File: config.mk
export PLATFORM = asap7
export DESIGN_NAME = router_fifo
export DESIGN_NICKNAME = d
export VERILOG_FILES = /design/src/rtl/router_fifo.sv
export SDC_FILE = /design/constraint.sdc
export NUM_CORES = 1
export LEC_CHECK = 0
export ABC_AREA = 1
export BUFFER_PORTS_ARGS = -buffer_cell BUFx2_ASAP7_75t_R
export CORE_AREA = 1 1 15.9 16.1
export CORNER = WC
export DETAILED_ROUTE_END_ITERATION = 12
export DIE_AREA = 0 0 16.9 17.1
export PLACE_DENSITY = 0.9
export SETUP_SLACK_MARGIN = 40.0
export SYNTH_ARGS = -nofsm -noshare
export SYNTH_HDL_FRONTEND = slang
export SYNTH_SLANG_ARGS = --single-unit
File: constraint.sdc
# times in ps, capacitances in fF
create_clock -name clock -period 730 [get_ports clock]
set_clock_uncertainty 15 [all_clocks]
set_input_delay 109.5 -clock clock [delete_from_list [all_inputs] [get_ports clock]]
set_output_delay 109.5 -clock clock [all_outputs]
set_load 5 [all_outputs]
File: src/rtl/router_fifo.sv
// Output-port FIFO of the 1x3 router: 16-deep byte store with lfd tags and a packet
// length counter that idles data_out between packets. Define ROUTER_FIFO_TRISTATE_EN to float an idle data_out.
module router_fifo #(
  parameter int DATA_WIDTH = 8,
  parameter int ADDR_WIDTH = 4
) (
  input  logic                  clock,
  input  logic                  resetn,
  input  logic                  soft_reset,
  input  logic                  write_enb,
  input  logic                  read_enb,
  input  logic                  lfd_state,
  input  logic [DATA_WIDTH-1:0] data_in,
  output logic [DATA_WIDTH-1:0] data_out,
  output logic                  full,
  output logic                  empty
);

  localparam int DEPTH = 1 << ADDR_WIDTH;
  localparam logic [ADDR_WIDTH:0]   PTR_ONE = {{ADDR_WIDTH{1'b0}}, 1'b1};
  localparam logic [DATA_WIDTH-2:0] CNT_ONE = {{(DATA_WIDTH-2){1'b0}}, 1'b1};

  logic [DATA_WIDTH-1:0] mem [DEPTH];
  logic [DEPTH-1:0]      lfd_tag;
  logic [ADDR_WIDTH:0]   wr_ptr, rd_ptr;
  logic [DATA_WIDTH-2:0] pkt_cnt, pkt_cnt_nxt;
  logic [DATA_WIDTH-1:0] dout_q;
  logic [ADDR_WIDTH-1:0] wr_addr, rd_addr;
  logic [DATA_WIDTH-1:0] rd_data;
  logic                  rd_tag;
  logic                  wr_fire, rd_fire;

  assign wr_addr = wr_ptr[ADDR_WIDTH-1:0];
  assign rd_addr = rd_ptr[ADDR_WIDTH-1:0];
  assign empty   = (wr_ptr == rd_ptr);
  assign full    = (wr_addr == rd_addr) && (wr_ptr[ADDR_WIDTH] != rd_ptr[ADDR_WIDTH]);
  assign wr_fire = write_enb && !full;
  assign rd_fire = read_enb && !empty;
  assign rd_data = mem[rd_addr];
  assign rd_tag  = lfd_tag[rd_addr];

  // A tagged header reloads the counter with payload length plus the parity byte.
  always_comb begin
    // NOTE: default assigned first so every path writes pkt_cnt_nxt; a missing else would infer a latch.
    pkt_cnt_nxt = pkt_cnt;
    if (rd_fire) begin
      if (rd_tag)
        pkt_cnt_nxt = {1'b0, rd_data[DATA_WIDTH-1:2]} + CNT_ONE;
      else if (pkt_cnt != '0)
        pkt_cnt_nxt = pkt_cnt - CNT_ONE;
    end
  end

  // NOTE: payload storage has no reset; the pointers and tags alone define what is valid.
  always_ff @(posedge clock) begin
    if (wr_fire && !soft_reset)
      mem[wr_addr] <= data_in;
  end

  always_ff @(posedge clock or negedge resetn) begin
    if (!resetn) begin
      // NOTE: non-blocking assignments for all state so every register samples pre-edge values.
      wr_ptr  <= '0;
      rd_ptr  <= '0;
      lfd_tag <= '0;
      pkt_cnt <= '0;
      dout_q  <= '0;
    end else if (soft_reset) begin
      wr_ptr  <= '0;
      rd_ptr  <= '0;
      lfd_tag <= '0;
      pkt_cnt <= '0;
      dout_q  <= '0;
    end else begin
      if (wr_fire) begin
        wr_ptr           <= wr_ptr + PTR_ONE;
        lfd_tag[wr_addr] <= lfd_state;
      end
      if (rd_fire) begin
        rd_ptr <= rd_ptr + PTR_ONE;
        dout_q <= rd_data;
      end else if (pkt_cnt == '0) begin
        dout_q <= '0;
      end
      pkt_cnt <= pkt_cnt_nxt;
    end
  end

`ifdef ROUTER_FIFO_TRISTATE_EN
  // Tracks whether data_out holds read data rather than the idle value, so a real 0x00 byte is still driven.
  logic out_valid;

  always_ff @(posedge clock or negedge resetn) begin
    if (!resetn)
      out_valid <= 1'b0;
    else if (soft_reset)
      out_valid <= 1'b0;
    else if (rd_fire)
      out_valid <= 1'b1;
    else if (pkt_cnt == '0)
      out_valid <= 1'b0;
  end

  assign data_out = out_valid ? dout_q : {DATA_WIDTH{1'bz}};
`else
  assign data_out = dout_q;
`endif

endmodule

# == After elaboration in Yosys (flattened, before gate mapping) ==
# Memories as Yosys holds them, arrays and structs flattened.
# Index checks and enable logic that the tools add are counted.
# word_totals
reg_bits,41
ram_bits,128
inputBits,14
out_inout_bits,10
wordCells,51
memories,1
# mem_list
name,depth,word_bits,read_ports,rd_clocked_by_memory_dff,wr,line,text
mem,16,8,1,0,1,23,logic [DATA_WIDTH-1:0] mem [DEPTH];
# classes
add_sub_neg,4
order_cmp,3
eq_ne,3
muxes,20
reduce_logical,15
# ops
op,count
two-way mux 16 bit,2
two-way mux 7 bit,4
two-way mux 8 bit,3
two-way mux 5 bit,4
bitwise mux 16 bit,1
"adder 5 x 1 -> 5 bit, second input constant",2
"less-than comparator 4 x 5 -> 1 bit, second input constant",2
"adder 6 x 1 -> 7 bit, second input constant",1
logical NOT 7 bit,1
nonzero test 7 bit,1
"subtractor 7 x 1 -> 7 bit, second input constant",1
nonzero test 3 bit,2
equality test 5 bit,1
logical AND 1 bit,5
binary-select mux 1 bit (select 4 bit),1
demux 1 bit (select 4 bit),1
equality test 4 bit,1
"greater-or-equal comparator 4 x 1 -> 1 bit, second input constant",1
two-way mux 1 bit,4
nonzero test 2 bit,2
logical NOT 1 bit,3
AND reduction 2 bit,1
!= test 1 bit,1

# == Longest topological paths before layout ==
# Gate-level depths: netlist of the first run.
# logic_depth
depth_word,7
depth_mapped,15
depth_no_buf,12

# == Worst setup path before layout of the first run ==
# OpenSTA, ideal clock, no wires.
# synth_path
path_type,register to register
startpoint,register rd_ptr[0]
endpoint,register pkt_cnt[4]
setup_time_ps,36.7
arrival_ps,490.7
required_time_ps,678.3
setup_slack_ps,187.6
stages_incl_launch_ff,14
path_buffers,2
path_cell_list,DFFASRHQNx1 > BUFx3 > INVx2 > BUFx2 > NOR2x1 > OAI21x1 > AOI21x1 > OAI21x1 > NAND2x1 > NAND2x1 > NOR2x1 > XOR2x2 > NOR2x1 > OAI21x1
# synth_between
elab_chain_cells,5
# synth_lines
item,line,text
start: declaration,25,"logic [ADDR_WIDTH:0] wr_ptr, rd_ptr;"
start signal: assignment,80,rd_ptr <= rd_ptr + PTR_ONE;
"memory read (16 x 8 bit), or another cell as far along",--,
"adder 6 x 1 -> 7 bit, or another cell as far along",48,"pkt_cnt_nxt = {1'b0, rd_data[DATA_WIDTH-1:2]} + CNT_ONE;"
two-way mux 7 bit or logical AND 1 bit (tied branches),"47, 38",
two-way mux 7 bit or nonzero test 2 bit (tied branches),--,
two-way mux 7 bit or AND reduction 2 bit (tied branches),--,
end signal: assignment,85,pkt_cnt <= pkt_cnt_nxt;
end: declaration,26,"logic [DATA_WIDTH-2:0] pkt_cnt, pkt_cnt_nxt;"
# Several ways; a longest one is shown, not always the timed one. The select of a mux whose other input is x is not followed.
# A chain may end at the register's enable or synchronous reset.

# == Worst setup path in the final report of the first run ==
# Same ends and word-level chain as after synthesis.

==> flow_summary.toml, run 1 <==
[floorplanning]
core_um2 = 221
die_width_um = 16.9
start_util = 0.620
num_rows = 55
die_area_um2 = 289
ios = 24
die_h_um = 17.1

[min_path]
hold_start = "lfd_state"
holdCritPathClass = "in2reg"
whs_path_depth = 2
min_to = "lfd_tag[7]"

[grt]
grt_pass1_wl_mm = 4.18
grt_pass1_vias = 8439
grt_remaining_overflow = 0
grt_usage = 0.112
grt_max_degree = 32

[logic_synthesis]
syn_avg_cell_area_um2 = 0.125
ys_ff_latch = 169
yosys.area_share.simple = 0.219
yosysUniqueCellTypes = 37
synthTopCellsByArea = "DFFHQNx1, NOR2x1, DFFASRHQNx1"
syn_area_um2 = 137
synth_area_leader_cell = "DFFHQNx1"
synth_top_area_share = 0.273
syn_inst = 1094
synth_ff_type = "DFFHQNx1"
synth-seq-area-share = 0.387
synth_compound_gate_area_share = 0.277
synthAdderAreaFrac = 0
yosysWarnings = 1
yosys.area_share.xor_xnor = 0.0164
synth_comb_area_leader = "compound AO/OA/AOI/OAI gates"
async_reset_ff_frac = 0.243

[clocking]
cts_tree = "built"
cts_setup_buffers = 0
cts-root-buf = "BUFx4"
cts_num_sinks = 169
clk_latency_ps = 128
cts.clk_slew.worst_paths_ps = 25
clockBufferDepth = 2
cts_buffers = 17
htree_levels = 4

[timing]
rsz0062_at_grt = "false"
hold_violations = 0
setup_viol = 0
fmax_ghz = 1.48
fin_crit_sh = 0.923
min_period_ps = 674
fin_tns_setup_ps = 0
slew_viol_final = 0
setup_ws_ps = 56.3
tightest_slew_ps = 252
maxSlewHeadroom = 0.213

[critical_path]
ff2ff_setup_slack_ps = 56
end_kind = "flop"
crit-reg2reg-capture = "pkt_cnt[4]"
cp_max_fo = 22
worstSetupPathType = "reg2reg"
critPathRequiredTime_ps = 808
arrival_ps = 752
worstRegToRegCells = 11
crit_path_start_kind = "flop"
rr_startpoint = "rd_ptr[0]"

[drt]
drt_iter0_drc = 186
viasPerCell = 7.32
wirelength_mm = 2.60
wl_per_cell_um = 2.09
drc = 0
first_pass_iters = 4
num_vias = 9092
postRouteAntennaNets = 0

[finish]
area.growth.synth_to_final_pct = 5.10
drive_above_1_share = 0.167
antenna_cells = 0
stdcell_count = 1242
layout.nets = 1135
fill_cells = 1037

[power]
p_int_mw = 0.424
p_seq_frac = 0.393
p_switching_mw = 0.203
leakage_nw = 1730
power_switching_share = 0.323
vdd_drop_max_mv = 2.39
p_comb_frac = 0.287
clkPwrFrac = 0.320
power_density_mw_per_mm2 = 4370

[place]
gp_congestion = 0.585
dp_cells = 1211
pre_cts_slack_ps = 72.2
dpl.hpwl_mm = 1.79
io_buffer_count = 23

[job]
cap_viol_max_count = 0

[run_status]
status = "complete, no violations"
## cell usage in the layout, fill, tap and decap left out, types with 6 or more instances in the layout
cell | netlist | routed
INVx1 | 131 | 128
NOR2x1 | 197 | 197
XOR2x2 | 11 | 11
OAI21x1 | 72 | 72
AOI21x1 | 52 | 52
BUFx2 | 42 | 46
AO32x1 | 9 | 9
NAND2x2 | 9 | 9
TIEHIx1 | 1 | 41
DFFHQNx1 | 128 | 128
AND2x2 | 6 | 6
BUFx10 | 0 | 17
OA21x2 | 53 | 53
AO21x2 | 9 | 9
AO21x1 | 143 | 143
AND3x1 | 21 | 21
DFFASRHQNx1 | 41 | 41
OAI22x1 | 6 | 6
NAND2x1 | 85 | 85
INVx3 | 0 | 6
## worst max path at each step
stage	start	end	cells after the start	slack, ps
6_report	rd_ptr[0]	pkt_cnt[4]	11	56
3_3_place_gp	rd_ptr[0]	pkt_cnt[4]	10	83
4_1_cts	rd_ptr[0]	pkt_cnt[4]	11	67
5_1_grt	rd_ptr[0]	pkt_cnt[4]	11	41
2_1_floorplan	rd_ptr[0]	pkt_cnt[4]	13	188
3_5_place_dp	rd_ptr[0]	pkt_cnt[4]	11	72
## routing by layer
layer	wire [um]	global-route usage	vias to the layer above
M5	58	0.0259	0
M4	324	0.0254	55
M3	1340	0.234	609
M1	-	-	3527
M6	0	0	0
M7	0	0	-
M2	877	0.259	4901
## Yosys cell counts, types with 2 or more instances
master	count
AO32x1	9
AO21x1	143
OA21x2	53
XNOR2x2	3
NAND2x1	85
NOR2x1	197
AO221x1	5
OR3x1	5
AND2x2	6
AOI21x1	52
BUFx6f	15
BUFx4f	8
OAI22x1	6
AO22x1	4
AOI221x1	2
INVx1	131
BUFx2	42
AOI22x1	2
OAI21x1	72
OA211x2	3
XOR2x2	11
DFFASRHQNx1	41
NAND2x2	9
BUFx3	18
AND3x1	21
AO21x2	9
NOR2x2	5
DFFHQNx1	128
## cells by family (layout without fill, tap and decap cells)
family                 Yosys count  in the layout
AO/OA/AOI/OAI                  362            362
AND/OR/NAND/NOR                332            332
buffers and inverters          216            214
flip-flops                     169            169
XOR/XNOR                        14             14
other                            1             41
## worst max-delay path, cell delays in order (launching register included)
cell         delay, ps
DFFASRHQNx1        148
BUFx2              119
NOR2x1              57
OAI21x1             32
AOI21x1             21
OAI21x1             37
NAND2x1             24
NAND2x1             39
NOR2x1              42
XOR2x2              58
NOR2x1              16
OAI21x1             23
## metrics by stage
| step | cell area [um^2] | power (mW) | hold slack, ps | util |
|---|---|---|---|---|
| detailed placement | 138 | 0.431 | 65.5 | 0.625 |
| floorplan | 138 | 0.413 | 62.9 | - |
| global placement | 138 | 0.429 | 67.7 | 0.625 |
| finish | 144 | 0.628 | 9.16 | 0.652 |
| global route | 144 | 0.645 | 2.05 | 0.652 |
| CTS | 144 | 0.628 | 5.21 | 0.652 |
## power groups by stage
stage | clock network [mW] | logic (mW) | registers, mW
floorplan | 0 | 0.162 | 0.251
global placement | 0 | 0.176 | 0.253
detailed placement | 0 | 0.178 | 0.253
CTS | 0.202 | 0.180 | 0.247
global route | 0.208 | 0.189 | 0.248
finish | 0.201 | 0.180 | 0.247
## registers in the layout, summed over array words and instances (netlist names)
signal and flops:
data_out 8, wr_ptr 5, rd_ptr 5, pkt_cnt 7, lfd_tag 16, mem 128
## timing repair
action,CTS,global route
hold buffers,1,0
gates resized for setup,0,0
hold endpoints to repair,20,0
## layout make-up
type,count,area (um^2),share of cell area
flip-flops and latches,169,52.9,0.368
tie cells,41,1.79,0.0125
inverters,132,5.86,0.0408
well taps,110,3.21,0.0223
clock inverters,7,0.598,0.00416
repair buffers,52,4.11,0.0286
multi-input cells,708,70.2,0.488
clock buffers,23,5.09,0.0354
(Power assumes the default switching activity.)
==> run 2: changes to the inputs <==
Settings changed: CORE_AREA 1 1 15.9 16.1 to 1 1 21.1 13.3, DIE_AREA 0 0 16.9 17.1 to 0 0 22.1 14.3, PLACE_DENSITY 0.9 to 0.87.
Clock period 730 ps to 600 ps, I/O delays scaled along.
==> run 2 against run 1 <==
Die area increased by 9.4%. Via count increased by 6.7%. Global-route usage about the same. Core utilization decreased by 3.7 points. Fmax increased by 19%. Wire length increased by 12%. Largest cell class unchanged.
==> flow_summary.toml, run 2 (synthesized netlist as in run 1, its figures left out) <==
[clocking]
cts-root-buf = "BUFx4"
cts_num_sinks = 169
clockBufferDepth = 2
cts_tree = "built"
clk_latency_ps = 129
htree_levels = 4
cts_buffers = 17
cts.clk_slew.worst_paths_ps = 24

[grt]
grt_usage = 0.112
grt_max_degree = 36
grt_pass1_vias = 8487
grt_remaining_overflow = 0
grt_pass1_wl_mm = 4.46

[finish]
final_cell_mix = "NOR2x1, AO21x1, DFFHQNx1, INVx1, NAND2x1"
final_util = 0.614
stdcell_count = 1265
layout.nets = 1178
area.growth.synth_to_final_pct = 9.40
largest_reg_flops = 128
mostFrequentLayoutCell = "NOR2x1"
drive_above_1_share = 0.209
fill_cells = 1122
fin_area_um2 = 150
largest-register = "mem"
antenna_cells = 0

[job]
cap_viol_max_count = 0

[place]
dp_cells = 1206
dpl_cell_area_um2 = 139
gp_congestion = 0.591
io_buffer_count = 23
pre_cts_slack_ps = -13.9
dpl.hpwl_mm = 1.97

[drt]
viasPerCell = 7.67
wirelength_mm = 2.91
first_pass_iters = 4
wl_per_cell_um = 2.30
num_vias = 9699
drt_iter0_drc = 260
postRouteAntennaNets = 0
drc = 0

[power]
leakage_nw = 1930
p_total_mw = 0.783
power_density_mw_per_mm2 = 5240
vdd_drop_max_mv = 2.76

[timing]
rsz0062_at_grt = "true"
min_period_ps = 565
fin_crit_sh = 0.941
hold_ws_ps = 3.76
setup_viol = 0
slew_viol_final = 0
hold_violations = 0
setup_ws_ps = 35.2
fin_tns_setup_ps = 0
fmax_ghz = 1.77
maxSlewHeadroom = 0.215
tightest_slew_ps = 251

[critical_path]
crit_slowest_cell = "DFFASRHQNx1"
setup.worst_path.end = "pkt_cnt[4]"
arrival_ps = 647
worstSetupPathType = "reg2reg"
slowest_delay_ps = 97
crit_path_start_kind = "flop"
cp_cell_sequence = "BUFx3, INVx4, BUFx6f, NOR2x1, OAI21x1, AOI21x1, OAI21x1, NAND2x1, NAND2x1, NOR2x1, XOR2x2, NOR2x1, OAI21x1"
rr_startpoint = "rd_ptr[0]"
end_kind = "flop"
crit_path_start = "rd_ptr[0]"
ff2ff_setup_slack_ps = 35
worstRegToRegCells = 13
cp_max_fo = 12
crit-reg2reg-capture = "pkt_cnt[4]"
critPathRequiredTime_ps = 682

[floorplanning]
die_h_um = 14.3
die_width_um = 22.1
core_um2 = 243
num_rows = 45
ios = 24
die_area_um2 = 316
start_util = 0.562

[run_status]
status = "complete, no violations"

[min_path]
holdCritPathClass = "in2async"
## run 2: changes by cell type in the layout (fill, tap and decap cells not counted), moves of 6 or more
cell / previous run / this run
NOR2x2: 5 / 13
BUFx3: 3 / 13
BUFx6f: 4 / 21
BUFx5: 0 / 6
NOR2x1: 197 / 189
## run 2: area by class of cell
type / count / area, um^2 / area share
Multi-Input combinational cell: 708 / 70.8 / 0.473
Sequential cell: 169 / 52.9 / 0.353
Timing Repair Buffer: 95 / 9.99 / 0.0668
Inverter: 132 / 5.93 / 0.0397
Clock buffer: 21 / 4.88 / 0.0327
Tap cell: 90 / 2.62 / 0.0175
Tie cell: 41 / 1.79 / 0.0120
Clock inverter: 9 / 0.714 / 0.00478
## run 2: layer usage
metal / global-route usage / share of wire / up-vias / routed length [um]
M7: 0 / 0 / - / 0
M6: 0 / 0 / 2 / 0
M5: 0.0197 / 0.016 / 4 / 47
M4: 0.0459 / 0.17 / 70 / 490
M3: 0.193 / 0.45 / 794 / 1300
M2: 0.293 / 0.37 / 5216 / 1070
M1: - / - / 3613 / -
## run 2: report_power, final
group	total, mW	switching, mW	internal, mW	leakage (nW)
clock network	0.242	0.100	0.142	114
logic	0.241	0.137	0.103	1340
registers	0.300	0.0203	0.279	473
## run 2: worst min-delay path by stage
stage / cells past startpoint / start / end
global route: 2 / resetn / lfd_tag[7]
finish: 2 / resetn / lfd_tag[7]
floorplan: 0 / resetn / data_out[0]
detailed placement: 1 / lfd_tag[4] / lfd_tag[4]
CTS: 2 / data_in[3] / mem[3][3]
global placement: 1 / lfd_tag[2] / lfd_tag[2]
## run 2: worst max-delay path: cells and delay by family, from the launching register on
| family | cells | cell delay (ps) |
|---|---|---|
| simple gates | 5 | 127 |
| xor+xnor | 1 | 58 |
| compound gates | 4 | 106 |
| flops | 1 | 97 |
| buf+inv | 3 | 122 |
## run 2: repair_timing
item	CTS	global route
endpoints found under the hold margin	31	16
pin swaps	5	9
gates resized for setup	18	28
setup buffers	11	12
hold buffers	2	2
cloned	2	0
endpoints found under the setup margin	106	126
==> run 3: changes to the inputs <==
Settings changed: CORE_AREA 1 1 21.1 13.3 to 1.2 1.2 23.9 15.1, DIE_AREA 0 0 22.1 14.3 to 0 0 25.1 16.3, PLACE_DENSITY 0.87 to 0.73.
==> run 3 against run 2 <==
Combinational power is essentially flat. Global-route usage down 2.2 points. Sequential share of layout area fell by 0.46 points. Count of clock-buffer cells in the layout increased by 2. Core utilization down 12 points. Final cell count grew 1.8%.
==> flow_summary.toml, run 3 (synthesized netlist as in run 1, its figures left out) <==
[timing]
rsz0062_at_grt = "true"
hold_ws_ps = 1.29
hold_violations = 0
setup_viol = 0
tightest_slew_ps = 247
slew_viol_final = 0
maxSlewHeadroom = 0.229
min_period_ps = 567
fin_crit_sh = 0.944
fmax_ghz = 1.77
fin_tns_setup_ps = 0

[floorplanning]
die_area_um2 = 409
ios = 24
num_rows = 50
die_width_um = 25.1
start_util = 0.448
core_um2 = 305
die_h_um = 16.3

[drt]
wl_m4_um = 474
first_pass_iters = 4
wl_per_cell_um = 2.33
wl_m3_mm = 1.22
wl_m2_mm = 1.25
postRouteAntennaNets = 0
wirelength_mm = 3.00
num_vias = 9629
drc = 0
viasPerCell = 7.48
drt_iter0_drc = 176

[critical_path]
crit_slowest_cell = "DFFASRHQNx1"
slowest_delay_ps = 93
critPathRequiredTime_ps = 663
path_buf_inv = 3
cp_max_fo = 11
crit_path_start_kind = "flop"
critPathTopFamily = "simple AND/OR/NAND/NOR gates"
rr_startpoint = "rd_ptr[0]"
arrival_ps = 630
crit_path_start = "rd_ptr[0]"
worstSetupPathType = "reg2reg"
cp_cell_sequence = "BUFx3, INVx6, BUFx4f, NOR2x1, OAI21x1, AOI21x1, OAI21x1, NAND2x1, NAND2x1, NOR2x1, XOR2x2, NOR2x1, OAI21x1"
end_kind = "flop"

[finish]
antenna_cells = 0
drive_above_1_share = 0.211
final_cell_mix = "NOR2x1, AO21x1, DFFHQNx1, INVx1, NAND2x1"
largest_reg_flops = 128
area.growth.synth_to_final_pct = 10.8
layout.nets = 1190
largest-register = "mem"
mostFrequentLayoutCell = "NOR2x1"

[clocking]
cts_num_sinks = 169
clockBufferDepth = 2
cts.clk_slew.worst_paths_ps = 20
cts_tree = "built"
cts-root-buf = "BUFx8"
htree_levels = 4
cts_buffers = 17
clk_latency_ps = 117

[power]
power_density_mw_per_mm2 = 5450
leakage_nw = 1970
vdd_drop_max_mv = 2.23

[job]
cap_viol_max_count = 0

[grt]
grt_remaining_overflow = 0
grt_pass1_vias = 8226
grt_max_degree = 33
grt_pass1_wl_mm = 4.60
grt_usage = 0.0902

[place]
gp_congestion = 0.591
io_buffer_count = 23
dpl.hpwl_mm = 2.17

[min_path]
holdCritPathClass = "in2async"

[run_status]
status = "complete, no violations"
==> run 3: changes by cell type in the layout (fill, tap and decap cells not counted), moves of 5 or more <==
cell | previous run | this run
BUFx10 | 20 | 3
BUFx2 | 46 | 61
NOR2x2 | 13 | 7
BUFx16f | 0 | 16
NOR2x1 | 189 | 195
BUFx4f | 2 | 7
==> run 3: per-stage QoR <==
stage | total power [mW] | setup slack, ps | utilization | cell area, um^2 | std cells
after floorplan | 0.502 | 57.6 | - | 138 | 1134
after global placement | 0.531 | 9.12 | 0.457 | 140 | 1220
after detailed placement | 0.533 | 2.69 | 0.457 | 140 | 1220
after CTS | 0.820 | 40.2 | 0.487 | 149 | 1265
after global routing | 0.850 | 22.8 | 0.496 | 152 | 1288
final | 0.826 | 33.4 | 0.496 | 152 | 1288
==> run 3: layout make-up <==
type,count,area [um^2]
clock buffers,23,6.14
tie cells,41,1.79
well taps,100,2.92
inverters,132,5.95
clock inverters,8,0.758
flip-flops and latches,169,52.9
repair buffers,107,10.8
fillers,1439,154
multi-input cells,708,70.3
==> run 3: where the power goes <==
part | total, mW | switching, mW | internal (mW)
logic | 0.238 | 0.134 | 0.103
clock network | 0.287 | 0.113 | 0.174
registers | 0.301 | 0.0199 | 0.280
total | 0.826 | 0.267 | 0.558
==> run 3: layer usage <==
layer  global-route usage  up-vias
M7                      0        -
M6                      0        0
M5                 0.0212        4
M4                 0.0380       51
M3                  0.146      682
M2                  0.240     5254
M1                      -     3638
==> run 3: path summary, 6_finish.rpt <==
path,to,slack [ps],cells after the start
max,pkt_cnt[4],33,13
min,lfd_tag[5],1,1
max reg2reg,pkt_cnt[4],33,13
min reg2reg,lfd_tag[2],68,1
max in group asynchronous,rd_ptr[1],420,2
min in group clock,mem[4][4],17,2
==> run 3: worst register-to-register path: stages (launching register included) <==
cell         delay (ps)
DFFASRHQNx1          93
BUFx3                51
INVx6                32
BUFx4f               49
NOR2x1               22
OAI21x1              23
AOI21x1              20
OAI21x1              38
NAND2x1              35
NAND2x1              31
NOR2x1               32
XOR2x2               58
NOR2x1               16
OAI21x1              17
==> run 3: timing repair <==
action                                  CTS  global route
pin swaps                                 6             7
gates resized for setup                  22            25
endpoints found under the hold margin     1             0
hold buffers                              1             0
endpoints found under the setup margin  110            99
setup buffers                            13            23
